===== config.mk =====
export PLATFORM = asap7
export DESIGN_NAME = mem_vga_port
export DESIGN_NICKNAME = d
export VERILOG_FILES = /design/src/rtl/mem_vga_port.sv
export SDC_FILE = /design/constraint.sdc
export NUM_CORES = 1
export LEC_CHECK = 0
export ABC_AREA = 1
export BUFFER_PORTS_ARGS = -buffer_cell BUFx2_ASAP7_75t_R
export CORE_MARGIN = 0.75
export CORE_UTILIZATION = 54
export CORNER = TC
export CTS_BUF_LIST = BUFx2_ASAP7_75t_R BUFx4_ASAP7_75t_R BUFx8_ASAP7_75t_R
export DETAILED_ROUTE_END_ITERATION = 6
export HOLD_SLACK_MARGIN = 6.0
export MAX_ROUTING_LAYER = M5
export PLACE_DENSITY = 0.8
export SYNTH_ARGS = -nofsm -noshare
export SYNTH_HDL_FRONTEND = slang
export SYNTH_SLANG_ARGS = --single-unit

===== constraint.sdc =====
# times in ps, capacitances in fF
create_clock -name i_clk -period 282 [get_ports i_clk]
set_clock_uncertainty 5 [all_clocks]
set_input_delay 42.3 -clock i_clk [delete_from_list [all_inputs] [get_ports i_clk]]
set_output_delay 42.3 -clock i_clk [all_outputs]
set_load 1 [all_outputs]

===== src/rtl/mem_vga_port.sv =====
// mem_vga_port: MEM-stage VGA responder with framebuffer write FIFO, control registers and
// optional framebuffer-clear engine (enabled by defining VGA_PORT_CLEAR_EN).
package mem_vga_pkg;
  typedef struct packed {
    logic memRead;
    logic memWrite;
  } mem_ctrl_t;
endpackage

module mem_vga_port
  import mem_vga_pkg::*;
#(
  parameter int FB_AW      = 14,
  parameter int FIFO_DEPTH = 4
) (
  input  logic             i_clk,
  input  logic             i_reset_n,
  input  mem_ctrl_t        i_ctrlVGA,
  input  logic [31:0]      i_addr,
  input  logic [31:0]      i_wrData,
  output logic [31:0]      o_rdData,
  output logic             o_rdValid,
  output logic             o_stall,
  input  logic             i_fbReady,
  output logic             o_fbWe,
  output logic [FB_AW-1:0] o_fbAddr,
  output logic [31:0]      o_fbData,
  input  logic             i_vsync,
  output logic             o_dispEn,
  output logic [FB_AW-1:0] o_scroll
);
  localparam int PW = $clog2(FIFO_DEPTH);
  logic             wr, rd, is_reg, fb_req, full, busy, push, pop, in_clear;
  logic [1:0]       off;
  logic [PW:0]      count;
  logic [PW-1:0]    wp, rp;
  logic [FB_AW-1:0] fifo_a [FIFO_DEPTH];
  logic [31:0]      fifo_d [FIFO_DEPTH];
  logic [15:0]      frame_cnt;
  logic [31:0]      rsel, clear_val;
  logic [FB_AW-1:0] clr_cnt;
  logic             unused_bits;
  assign wr      = i_ctrlVGA.memWrite;
  assign rd      = i_ctrlVGA.memRead & ~i_ctrlVGA.memWrite;
  assign is_reg  = i_addr[27];
  assign off     = i_addr[3:2];
  assign fb_req  = wr & ~is_reg;
  assign full    = count == (PW+1)'(FIFO_DEPTH);
  assign o_stall = fb_req & (full | busy);
  assign push    = fb_req & ~o_stall;
  assign pop     = ~in_clear & (count != '0) & i_fbReady;
  always_ff @(posedge i_clk or negedge i_reset_n)
    if (!i_reset_n) begin
      wp    <= '0;
      rp    <= '0;
      count <= '0;
    end else begin
      if (push) wp <= wp + 1'b1;
      if (pop) rp <= rp + 1'b1;
      count <= count + (PW+1)'(push) - (PW+1)'(pop);
    end
  always_ff @(posedge i_clk)
    if (push) begin
      fifo_a[wp] <= i_addr[FB_AW+1:2];
      fifo_d[wp] <= i_wrData;
    end
  always_ff @(posedge i_clk or negedge i_reset_n)
    if (!i_reset_n) begin
      o_dispEn  <= 1'b0;
      o_scroll  <= '0;
      frame_cnt <= '0;
      o_rdValid <= 1'b0;
      o_rdData  <= '0;
    end else begin
      if (wr && is_reg && off == 2'd0) o_dispEn <= i_wrData[0];
      if (wr && is_reg && off == 2'd1) o_scroll <= i_wrData[FB_AW-1:0];
      if (i_vsync) frame_cnt <= frame_cnt + 1'b1;
      o_rdValid <= rd;
      o_rdData  <= rd ? rsel : '0;
    end
  always_comb
    rsel = !is_reg      ? '0 :
           off == 2'd0  ? {30'b0, busy, o_dispEn} :
           off == 2'd1  ? 32'(o_scroll) :
           off == 2'd2  ? clear_val :
                          {frame_cnt, 7'b0, busy, 8'(count)};
`ifdef VGA_PORT_CLEAR_EN
  typedef enum logic [1:0] {IDLE, DRAIN, CLEAR} state_t;
  state_t state, state_nx;
  logic   clr_start;
  assign clr_start = wr & is_reg & (off == 2'd0) & i_wrData[1] & ~busy;
  always_ff @(posedge i_clk or negedge i_reset_n)
    if (!i_reset_n) state <= IDLE;
    else state <= state_nx;
  always_comb
    state_nx = state == IDLE  ? (clr_start ? DRAIN : IDLE) :
               state == DRAIN ? (count == '0 ? CLEAR : DRAIN) :
               (i_fbReady && &clr_cnt) ? IDLE : CLEAR;
  always_ff @(posedge i_clk or negedge i_reset_n)
    if (!i_reset_n) begin
      clear_val <= '0;
      clr_cnt   <= '0;
    end else begin
      if (wr && is_reg && off == 2'd2) clear_val <= i_wrData;
      clr_cnt <= state == DRAIN ? '0 : (state == CLEAR && i_fbReady) ? clr_cnt + 1'b1 : clr_cnt;
    end
  assign busy     = state != IDLE;
  assign in_clear = state == CLEAR;
  assign unused_bits = ^{i_addr[31:28], i_addr[26:FB_AW+2], i_addr[1:0]};
`else
  assign busy      = 1'b0;
  assign in_clear  = 1'b0;
  assign clear_val = '0;
  assign clr_cnt   = '0;
  assign unused_bits = ^{i_addr[31:28], i_addr[26:FB_AW+2], i_addr[1:0], i_wrData};
`endif
  always_comb begin
    o_fbWe   = in_clear ? i_fbReady : pop;
    o_fbAddr = in_clear ? clr_cnt : pop ? fifo_a[rp] : '0;
    o_fbData = in_clear ? clear_val : pop ? fifo_d[rp] : '0;
  end
endmodule


# Yosys cells after proc, flatten, opt, wreduce, memory -nomap -nowiden
# Memories as Yosys holds them, arrays and structs flattened.
# Index checks and enable logic that the tools add are counted.
# totals
regBits,71
ram_bits,184
inputBits,70
out_inout_bits,96
memories,2
# op_classes
n_addsub,5
eq_ne,3
n_mux,9
bitwise,8
n_reduce_logical,5
# memory_table
memory,depth,word_bits,read_ports,rd_ports_with_merged_regs,write_ports,line_no,rtl
fifo_d,4,32,1,0,1,38,logic [31:0] fifo_d [FIFO_DEPTH];
fifo_a,4,14,1,0,1,37,logic [FB_AW-1:0] fifo_a [FIFO_DEPTH];
# ops
operator,n
$mux 32,6
$add 16x1->16 const B,1
$mux 14,1
$and 1x1->1,5
$add 2x1->2 const B,2
$add 3x1->3,1
$eq 3x3->1 const B,1
$logic_and 1x1->1,3
$not 1->1,3
$reduce_bool 3->1,1
$sub 3x1->3,1
$eq 2x1->1 const B,1
$eq 2x2->1 const B,1
$logic_not 2->1,1
$mux 1,2

# Logic depth before layout (Yosys ltp)
# Gate-level depths: netlist (run 1).
# depth
word_depth,7
mapped_depth,9
mapped_depth_nobuf,7

# Worst setup path before layout (run 1)
# Ideal clock, no wire load.
# synth_timing
path_type,register to output
from,reg count[0]
to,out o_fbData[15]
arrival_time_ps,235.8
required_time_ps,234.7
setup_slack_ps,-1.1
path_stages_with_launch,8
cell_sequence,DFFASRHQNx1 AND2x4 AO21x1 BUFx2 NOR2x1 INVx3 BUFx3 OAI22x1
# synth_via
elab_chain_len,3
# synth_rtl
item,line_no,rtl
from (decl),35,logic [PW:0] count;
from (signal assigned),60,count <= count + (PW+1)'(push) - (PW+1)'(pop);
$reduce_bool 3->1,51,assign pop = ~in_clear & (count != '0) & i_fbReady;
$and 1x1->1,51,
$mux 32,120,o_fbData = in_clear ? clear_val : pop ? fifo_d[rp] : '0;
to (decl),27,"output logic [31:0] o_fbData,"
# Every way passes these cells.

# Final worst setup path (run 1)
# layout_timing
from,reg count[1]
to,out o_fbData[23]
# Same word-level chain as after synthesis.

==> results of run 1 <==
## cell usage after synthesis (4+ instances only)
cell,number
BUFx4f,5
NOR3x1,4
AO21x1,185
BUFx3,17
BUFx12f,12
DFFASRHQNx1,69
BUFx2,43
DFFHQNx1,184
OA21x2,186
AOI21x1,31
XOR2x2,17
OAI22x1,19
INVx1,79
NOR2x1,33
AND2x2,26
AND3x1,34
BUFx6f,8
NAND2x1,193
NAND3x1,4
## per-stage QoR
stage / setup WS (ps) / total power, mW / hold slack, ps / instances
after floorplan: 0.6850 / 3.898 / 16.14 / 1235
after global placement: -3.671 / 4.194 / 57.56 / 1458
after detailed placement: -5.118 / 4.216 / 58.81 / 1458
after CTS: -92.83 / 5.330 / 7.976 / 1712
after global routing: -121.9 / 5.934 / 5.495 / 1787
final: -115.3 / 5.783 / 11.04 / 1787
## sequential cells by signal (all words and copies together), names as in the netlist
| name | cells |
|---|---|
| o_rdValid | 1 |
| fifo_d | 128 |
| count | 3 |
| o_dispEn | 1 |
| frame_cnt | 16 |
| rp | 2 |
| fifo_a | 56 |
| o_rdData | 30 |
| o_scroll | 14 |
| wp | 2 |
## cell usage in the layout (no fill, tap or decap), types with 17 or more instances in the layout
cell           n
AND2x2        26
AND3x1        33
AO21x1       184
AOI21x1       31
BUFx12f       47
BUFx2        287
BUFx3         59
BUFx6f        46
BUFx8         42
DFFASRHQNx1   69
DFFHQNx1     184
INVx1         76
NAND2x1      100
NAND2x2       95
NOR2x1        32
OA21x2       186
OAI22x1       19
TIEHIx1       69
XOR2x2        17
## cell families after synthesis
group	Yosys count	share of synthesized area [%]
other	2	0.05296
AOI/OAI and AO/OA	422	25.24
and+or+nand+nor	304	16.64
xor gates and xnor gates	18	1.748
DFF	253	48.32
buffers and inverters	167	8.006
## worst min-delay path by stage
stage,start,end,cells after the start
2_1_floorplan,i_reset_n,count[0],0
3_3_place_gp,frame_cnt[13],frame_cnt[13],1
3_5_place_dp,frame_cnt[13],frame_cnt[13],1
4_1_cts,i_fbReady,count[2],5
5_1_grt,i_fbReady,count[2],5
6_report,i_fbReady,count[2],5
## area by class of cell
class	count	area share [%]
Sequential cell	253	35.48
Multi-Input combinational cell	745	34.58
Timing Repair Buffer	452	21.48
Clock buffer	51	3.552
Inverter	81	1.666
Tap cell	128	1.659
Tie cell	71	1.380
Timing Repair inverter	3	0.1102
Clock inverter	3	0.09073
## routing by layer
metal  global-route usage, %  vias to the layer above  share of wire (%)
M1                         -                     4717                  -
M2                     26.36                     6984                 34
M3                     23.78                      920                 52
M4                     2.254                      118                 11
M5                     2.330                        0                2.5
M6                         -                        0                  0
M7                         -                        -                  0
## power breakdown
part / total, mW / switching, mW / internal [mW] / leakage, nW
registers: 2.11 / 0.368 / 1.74 / 52.7
logic: 2.76 / 1.15 / 1.61 / 154
clock network: 0.909 / 0.377 / 0.532 / 10.8
total: 5.78 / 1.90 / 3.88 / 217
## what timing repair did
item,in CTS,in global routing
cloned,13,43
endpoints found under the hold margin,278,0
setup buffers,17,34
pin swaps,6,33
hold buffers,170,0
endpoints found under the setup margin,70,230
## worst max-delay path, cell delays in order (launching register included)
cell         delay, ps
DFFASRHQNx1         66
AND2x4              28
AO21x2              33
BUFx10              33
AOI21x1             32
BUFx2               26
==> impl_metrics.toml, run 1 <==
[outcome]
status = "complete, but fails checks"
violations = "negative setup slack"

[sta]
fin_ws_ps = -115.3
relSlewSlack_pct = 66.32
drv_slew = 0
fmax_mhz = 2517
tightest_slew_ps = 107.8
finalCritPeriodShare_pct = 140.9
final.setup.tns_ps = -10568
setup_viol = 224
fin_crit_ps = 397.3
hold_viol = 0
grt_setup_unrepaired = "true"

[worst_setup_path]
crit_start = "count[1]"
end_kind = "primary output"
regToRegStartpoint = "count[2]"
worst-path-max-fanout = 31
cp-endpoint = "o_fbData[23]"
r2r_cells = 13
crit_path_start_kind = "flop"
reg2reg_to = "fifo_a[2][4]"
arrival_ps = 350
cp_data_required_time_ps = 235
path_class = "flop to primary output"
reg2reg_slack_ps = -56

[logic_synthesis]
synth_seq_cells = 253
ys.flop_type = "DFFHQNx1"
yosysTopAreaCell = "DFFHQNx1"
netlist_top_cells_area = "DFFHQNx1, DFFASRHQNx1, OA21x2"
syn-mean-instance-area_um2 = 0.1417
netlist.area_leader.share_pct = 32.48
synthArstFlopShare_pct = 27.27
yosysSeqAreaShare_pct = 48.32
synth_cell_types = 33
syn_area_um2 = 165.2
synthCells = 1166
yosys_warnings = 1

[die]
rows = 64
ios = 166
die-area_um2 = 360.6
fp.dieH_um = 18.99
die_x_um = 18.99
core_area_um2 = 301.4
start_util_pct = 54.80

[detailed_routing]
m4_length_um = 460
wl_m2_mm = 1.415
firstDrtPassIters = 4
vias_per_cell = 7.129
drc = 0
wl_per_cell_um = 2.316
wl_mm = 4.138
num_vias = 12740
drt_iter0_drc = 251
wl_m3_mm = 2.158
ant_nets = 0

[clocking]
clock-sinks = 253
cts_buffers = 30
cts-root-buf = "BUFx4"
clk_latency_ps = 102
cts_max_level = 1
clkSlewWorstSetupHoldPaths_ps = 16
tritoncts = "done"
cts.path.max_buffers = 3

[min_path]
hold_class = "input port to flop"

[global_routing]
grt_usage_pct = 14.67
grt_pass1_wl_mm = 5.429
grt_max_degree = 70
grt_overflow = 0
grt_pass1_vias = 11110

[pwr]
peakVddDrop_mv = 8.571
powerDensity_nw_per_um2 = 25710
leakage_nw = 217.5

[placement]
globalplace.congestion = 0.5699
portBuffers = 146
dpl.hpwl_mm = 1.922
placed_cell_area_um2 = 177.4

[final_layout]
areaGrowthSynthToFinish_pct = 36.20
final_layout_size_suffix_gt1_share_pct = 51.05
fin_nets = 1707
fin_area_um2 = 225.0
fin_util_pct = 74.64
antenna_cells = 0
regArea_um2 = 79.81
n_fill_cell = 1176
multi_input_area_um2 = 77.80

[job]
maxCapViolCount = 0
No activity file was read; power rests on OpenSTA's default activity.
==> run 2, diff against run 1 <==
Settings changed: ABC_AREA 1 to 0, CELL_PAD_IN_SITES_DETAIL_PLACEMENT set to 0, CELL_PAD_IN_SITES_GLOBAL_PLACEMENT set to 1, CORE_ASPECT_RATIO set to 0.75, CORE_UTILIZATION 54 to 43, PLACE_DENSITY 0.8 to unset, PLACE_DENSITY_LB_ADDON set to 0.1.
==> run 2 against run 1 <==
Compared with the run above: the run still ends with negative setup slack unresolved; total power down 6.1%; sequential power about the same; synthesized area up 2.0%; utilization down 21 points; global-route usage down 1.1 points; non-clock buffer count down 98; register-to-register slack better by 58 ps; count of clock-buffer cells in the layout down 2; cell count down 2.2%; design area down 8.1%; largest cell class unchanged.
==> impl_metrics.toml, run 2 <==
[detailed_routing]
ant_nets = 0
firstDrtPassIters = 3
drt_iter0_drc = 303
vias_per_cell = 7.139
num_vias = 12480
wl_mm = 4.012
wl_per_cell_um = 2.295
drc = 0

[logic_synthesis]
synth_cell_types = 29
synthCells = 1250
syn_area_um2 = 168.4
ys.flop_type = "DFFHQNx1"
netlist.area_leader.share_pct = 31.86
yosysTopAreaCell = "DFFHQNx1"
netlist_top_cells_area = "DFFHQNx1, DFFASRHQNx1, AO21x1"
synthArstFlopShare_pct = 27.27
yosysMostFrequentCell = "AO21x1"
yosys_warnings = 1
synth_seq_cells = 253
synthTopCellsByCount = "AO21x1, DFFHQNx1, INVx1"
yosysSeqAreaShare_pct = 47.39
syn-mean-instance-area_um2 = 0.1347

[sta]
hold_viol = 0
fin_ws_ps = -72.38
tightest_slew_ps = 101.5
final.hold.worst_slack_ps = 9.027
fmax_mhz = 2822
setup_viol = 48
relSlewSlack_pct = 68.28
finalCritPeriodShare_pct = 125.7
drv_slew = 0
fin_crit_ps = 354.4
grt_setup_unrepaired = "true"
final.setup.tns_ps = -3206

[pwr]
power_mw = 5.432
peakVddDrop_mv = 8.389
leakage_nw = 170.0
powerDensity_nw_per_um2 = 26270

[final_layout]
final_cell_mix = "BUFx2, AO21x1, DFFHQNx1, INVx1, AOI21x1"
areaGrowthSynthToFinish_pct = 22.77
fin_nets = 1668
reg_top3 = "fifo_d: 128 flops, fifo_a: 56 flops, o_rdData: 30 flops"
final_common_cell = "BUFx2"
antenna_cells = 0
largest-register = "fifo_d"
largest_reg_flops = 128
stdcell_count = 1748
final_layout_size_suffix_gt1_share_pct = 36.50
fin_area_um2 = 206.8
fin_util_pct = 53.22

[clocking]
cts-root-buf = "BUFx8"
cts_max_level = 1
cts_buffers = 30
tritoncts = "done"
clock-sinks = 253
clk_latency_ps = 85
clkSlewWorstSetupHoldPaths_ps = 16
cts.path.max_buffers = 3

[die]
die-area_um2 = 453.9
rows = 63
fp.dieH_um = 18.64
ios = 166
die_x_um = 24.35
core_area_um2 = 388.5
start_util_pct = 43.35

[worst_setup_path]
arrival_ps = 307
max_stage_delay_ps = 64
regToRegStartpoint = "count[0]"
reg2reg_to = "fifo_d[3][18]"
worst-path-max-fanout = 19
cp_data_required_time_ps = 235
reg2reg_slack_ps = 2
critPathSlowestCell = "DFFASRHQNx1"
crit_path_start_kind = "flop"
path_class = "flop to primary output"
r2r_cells = 6
end_kind = "primary output"
crit_chain = "BUFx6f -> BUFx12f -> NAND2x1 -> OA211x2 -> OA21x2 -> BUFx3"

[global_routing]
grt_overflow = 0
grt_usage_pct = 13.59
grt_max_degree = 48
grt_pass1_wl_mm = 5.998
grt_pass1_vias = 11240

[min_path]
min_from = "i_wrData[8]"
min_delay_path_depth = 4
min_to = "fifo_d[2][8]"
hold_class = "input port to flop"

[job]
maxCapViolCount = 0

[placement]
portBuffers = 146
placed_cell_area_um2 = 185.6
globalplace.congestion = 0.5696
dpl.hpwl_mm = 2.411
post-place-cells = 1557
dp_slack_ps = 3.731

[outcome]
status = "complete, but fails checks"
violations = "negative setup slack"
==> run 2: changes by cell type in the layout (fill, tap and decap cells not counted), sizes merged, moves of 6 or more <==
cell | before | now
AND3 | 34 | 76
XOR2 | 17 | 11
OAI22 | 19 | 0
BUF | 503 | 403
AND2 | 27 | 12
INV | 87 | 157
OA21 | 186 | 51
AOI21 | 31 | 118
OA211 | 0 | 97
NAND2 | 195 | 102
AO21 | 185 | 201
==> run 2: area by class of cell <==
cell class | instances | area, µm²
fillers | 2117 | 181.8
flip-flops and latches | 253 | 79.81
multi-input cells | 738 | 73.38
repair buffers | 354 | 31.83
clock buffers | 49 | 7.961
inverters | 150 | 6.605
well taps | 126 | 3.674
tie cells | 71 | 3.106
clock inverters | 7 | 0.4082
==> run 2: critical path, delay by kind of cell (launching register included) <==
| family | cells | cell delay [ps] |
|---|---|---|
| AOI/OAI and AO/OA | 2 | 61 |
| buffers and inverters | 3 | 76 |
| DFF | 1 | 64 |
| and+or+nand+nor | 1 | 11 |
==> run 2: routing by layer <==
metal / routed length, µm / global-route usage (%) / up-vias
M7: 0 / - / -
M6: 0 / - / 0
M5: 123 / 1.982 / 0
M4: 273 / 2.082 / 151
M3: 1868 / 20.29 / 572
M2: 1746 / 26.58 / 6930
M1: - / - / 4826
==> run 2: power by group <==
group          leakage (nW)  switching (mW)  internal [mW]
registers              53.4           0.296           1.80
logic                   106            1.14           1.27
clock network          11.0           0.388          0.539
total                   170            1.82           3.61
==> run 2: logic make-up after synthesis <==
logic type,synth area share (%)
other,0.05194
buffers and inverters,8.994
AOI/OAI and AO/OA,28.89
DFF,47.39
and+or+nand+nor,13.06
xor gates and xnor gates,1.619
==> run 2: timing repair <==
| action | 4_1_cts | 5_1_grt |
|---|---|---|
| hold buffers | 115 | 1 |
| cloned | 3 | 5 |
| resized for setup | 60 | 22 |
| hold endpoints to repair | 228 | 2 |
| setup buffers | 2 | 9 |
| setup endpoints to repair | 48 | 80 |
| pin swaps | 5 | 5 |
==> run 2: how the worst max path moves through the flow <==
stage                            start            end  slack, ps  cells past startpoint
after floorplan           frame_cnt[0]  frame_cnt[10]          1                      5
after CTS                     count[0]    o_fbAddr[4]        -76                      6
final                            rp[0]   o_fbData[20]        -72                      6
after global routing          count[1]    o_fbAddr[4]        -85                      6
after detailed placement      count[1]  fifo_d[0][19]          4                      7
after global placement           rp[1]    o_fbData[9]          4                      6
==> run 3, diff against run 2 <==
Settings changed: ABC_AREA 0 to 1.
==> run 3 against run 2 <==
Compared with the run above: the run still ends with negative setup slack unresolved; cell count down 3.0%; critical endpoint is now o_fbAddr[10]; fmax down 2.1%; largest cell class unchanged; sequential cell count unchanged.
==> impl_metrics.toml, run 3 (synthesized netlist as in run 1, its figures left out) <==
[outcome]
status = "complete, but fails checks"
violations = "negative setup slack"

[global_routing]
grt_pass1_wl_mm = 5.398
grt_usage_pct = 12.14
m2_usage_pct = 23.68
use_m4_pct = 2.198
globalRoutem3Util_pct = 17.76
grt.busiest_layer = "M2"
grt_pass1_vias = 10520
grt_overflow = 0
grt_max_degree = 53

[sta]
final.hold.worst_slack_ps = 11.13
fin_crit_ps = 362.1
relSlewSlack_pct = 70.63
grt_setup_unrepaired = "true"
finalCritPeriodShare_pct = 128.4
fin_ws_ps = -80.09
fmax_mhz = 2762
tightest_slew_ps = 93.98
drv_slew = 0
hold_viol = 0
setup_viol = 232

[detailed_routing]
drt_iter0_drc = 141
ant_nets = 0
num_vias = 11850
wl_per_cell_um = 2.332
vias_per_cell = 6.989
firstDrtPassIters = 3
drc = 0
wl_mm = 3.952

[final_layout]
stdcell_count = 1695
areaGrowthSynthToFinish_pct = 29.78
antenna_cells = 0
largest_reg_flops = 128
final_layout_size_suffix_gt1_share_pct = 46.72
fin_nets = 1617
fin_util_pct = 56.73
reg_top3 = "fifo_d: 128 flops, fifo_a: 56 flops, o_rdData: 30 flops"
final_common_cell = "BUFx2"
largest-register = "fifo_d"
final_cell_mix = "BUFx2, OA21x2, AO21x1, DFFHQNx1, NAND2x1"

[worst_setup_path]
regToRegStartpoint = "count[1]"
end_kind = "primary output"
crit_start = "count[1]"
cp_data_required_time_ps = 235
r2r_cells = 11
reg2reg_to = "fifo_d[3][7]"
arrival_ps = 315
path_class = "flop to primary output"
reg2reg_slack_ps = -37
crit_path_start_kind = "flop"
worst-path-max-fanout = 13
cp-endpoint = "o_fbAddr[10]"

[die]
start_util_pct = 43.71
fp.dieH_um = 18.47
ios = 166
core_area_um2 = 377.9
die_x_um = 24.13
rows = 62
die-area_um2 = 445.8

[pwr]
pwr-share-clk_pct = 16.2
leakage_nw = 199.7
peakVddDrop_mv = 8.535
swShare_pct = 32.22
seqPwrFrac_pct = 37.3
p_sw_mw = 1.799
internal_power_mw = 3.785
p_comb_share_pct = 46.6
powerDensity_nw_per_um2 = 26050

[placement]
portBuffers = 146
dp_slack_ps = -1.501
dpl.hpwl_mm = 2.118
globalplace.congestion = 0.5688
post-place-cells = 1462

[clocking]
cts_max_level = 1
clk_latency_ps = 85
cts.path.max_buffers = 3
clock-sinks = 253
tritoncts = "done"
cts-root-buf = "BUFx8"
cts_buffers = 31
clkSlewWorstSetupHoldPaths_ps = 15

[min_path]
hold_class = "input port to flop"

[job]
maxCapViolCount = 0
-- run 3: cell types whose count changed in the layout (fill, tap and decap cells not counted), sizes merged, moves of 15 or more --
| cell | change |
|---|---|
| AND3 | -42 |
| OAI22 | +19 |
| OA21 | +135 |
| NAND2 | +94 |
| AND2 | +15 |
| OA211 | -97 |
| AOI21 | -87 |
| INV | -69 |
| AO21 | -16 |
-- run 3: layout make-up --
class                      count  area (µm²)
fill                        1993       163.5
sequential                   253       79.81
multi-input combinational    745       76.38
timing repair buffer         364       39.61
clock buffer                  50       7.757
inverter                      81       3.703
tap                          124       3.616
tie                           71       3.106
clock inverter                 7      0.3791
-- run 3: repair_timing --
item | 4_1_cts | 5_1_grt
pin swaps | 1 | 10
setup endpoints to repair | 48 | 235
resized for setup | 62 | 168
hold endpoints to repair | 227 | 0
cloned | 1 | 30
hold buffers | 104 | 0
setup buffers | 8 | 33
-- run 3: routing by layer --
metal / vias to the layer above / share of wire, % / wire (µm)
M2: 6645 / 44 / 1737
M3: 521 / 47 / 1839
M6: 0 / 0 / 0
M5: 0 / 3.1 / 121
M4: 143 / 6.4 / 254
M1: 4538 / - / -
M7: - / 0 / 0
-- run 3: power groups by stage --
| stage | Combinational (mW) | Sequential, mW | Clock (mW) |
|---|---|---|---|
| after global routing | 2.72 | 2.11 | 0.950 |
| after CTS | 2.35 | 2.03 | 0.913 |
| after floorplan | 1.86 | 2.04 | 0 |
| after detailed placement | 2.20 | 2.06 | 0 |
| after global placement | 2.19 | 2.06 | 0 |
| final | 2.60 | 2.08 | 0.902 |
-- run 3: worst min-delay path by stage --
stage            startpoint            to  slack, ps  cells past startpoint
3_3_place_gp   frame_cnt[6]  frame_cnt[6]         58                      1
6_report            i_vsync  frame_cnt[1]         11                      4
2_1_floorplan     i_reset_n      count[0]         16                      0
3_5_place_dp   frame_cnt[6]  frame_cnt[6]         58                      1
5_1_grt             i_vsync  frame_cnt[1]          7                      4
4_1_cts             i_vsync  frame_cnt[1]          7                      4
-- run 3: worst max-delay path, cell delays in order, from the launching register on --
cell         delay, ps
DFFASRHQNx1         65
AND2x4              27
AO21x2              35
NOR2x2              17
INVx3               12
BUFx12f             21
OAI22x1             21
BUFx3               23
-- run 3: per-stage QoR --
stage	cell area, µm²	setup TNS [ps]	total power, mW
6_report	214.4	-7615	5.584
3_5_place_dp	178.9	-4.517	4.261
3_3_place_gp	178.9	0	4.254
2_1_floorplan	168.2	0	3.898
5_1_grt	214.4	-10168	5.778
4_1_cts	197.5	-4031	5.291
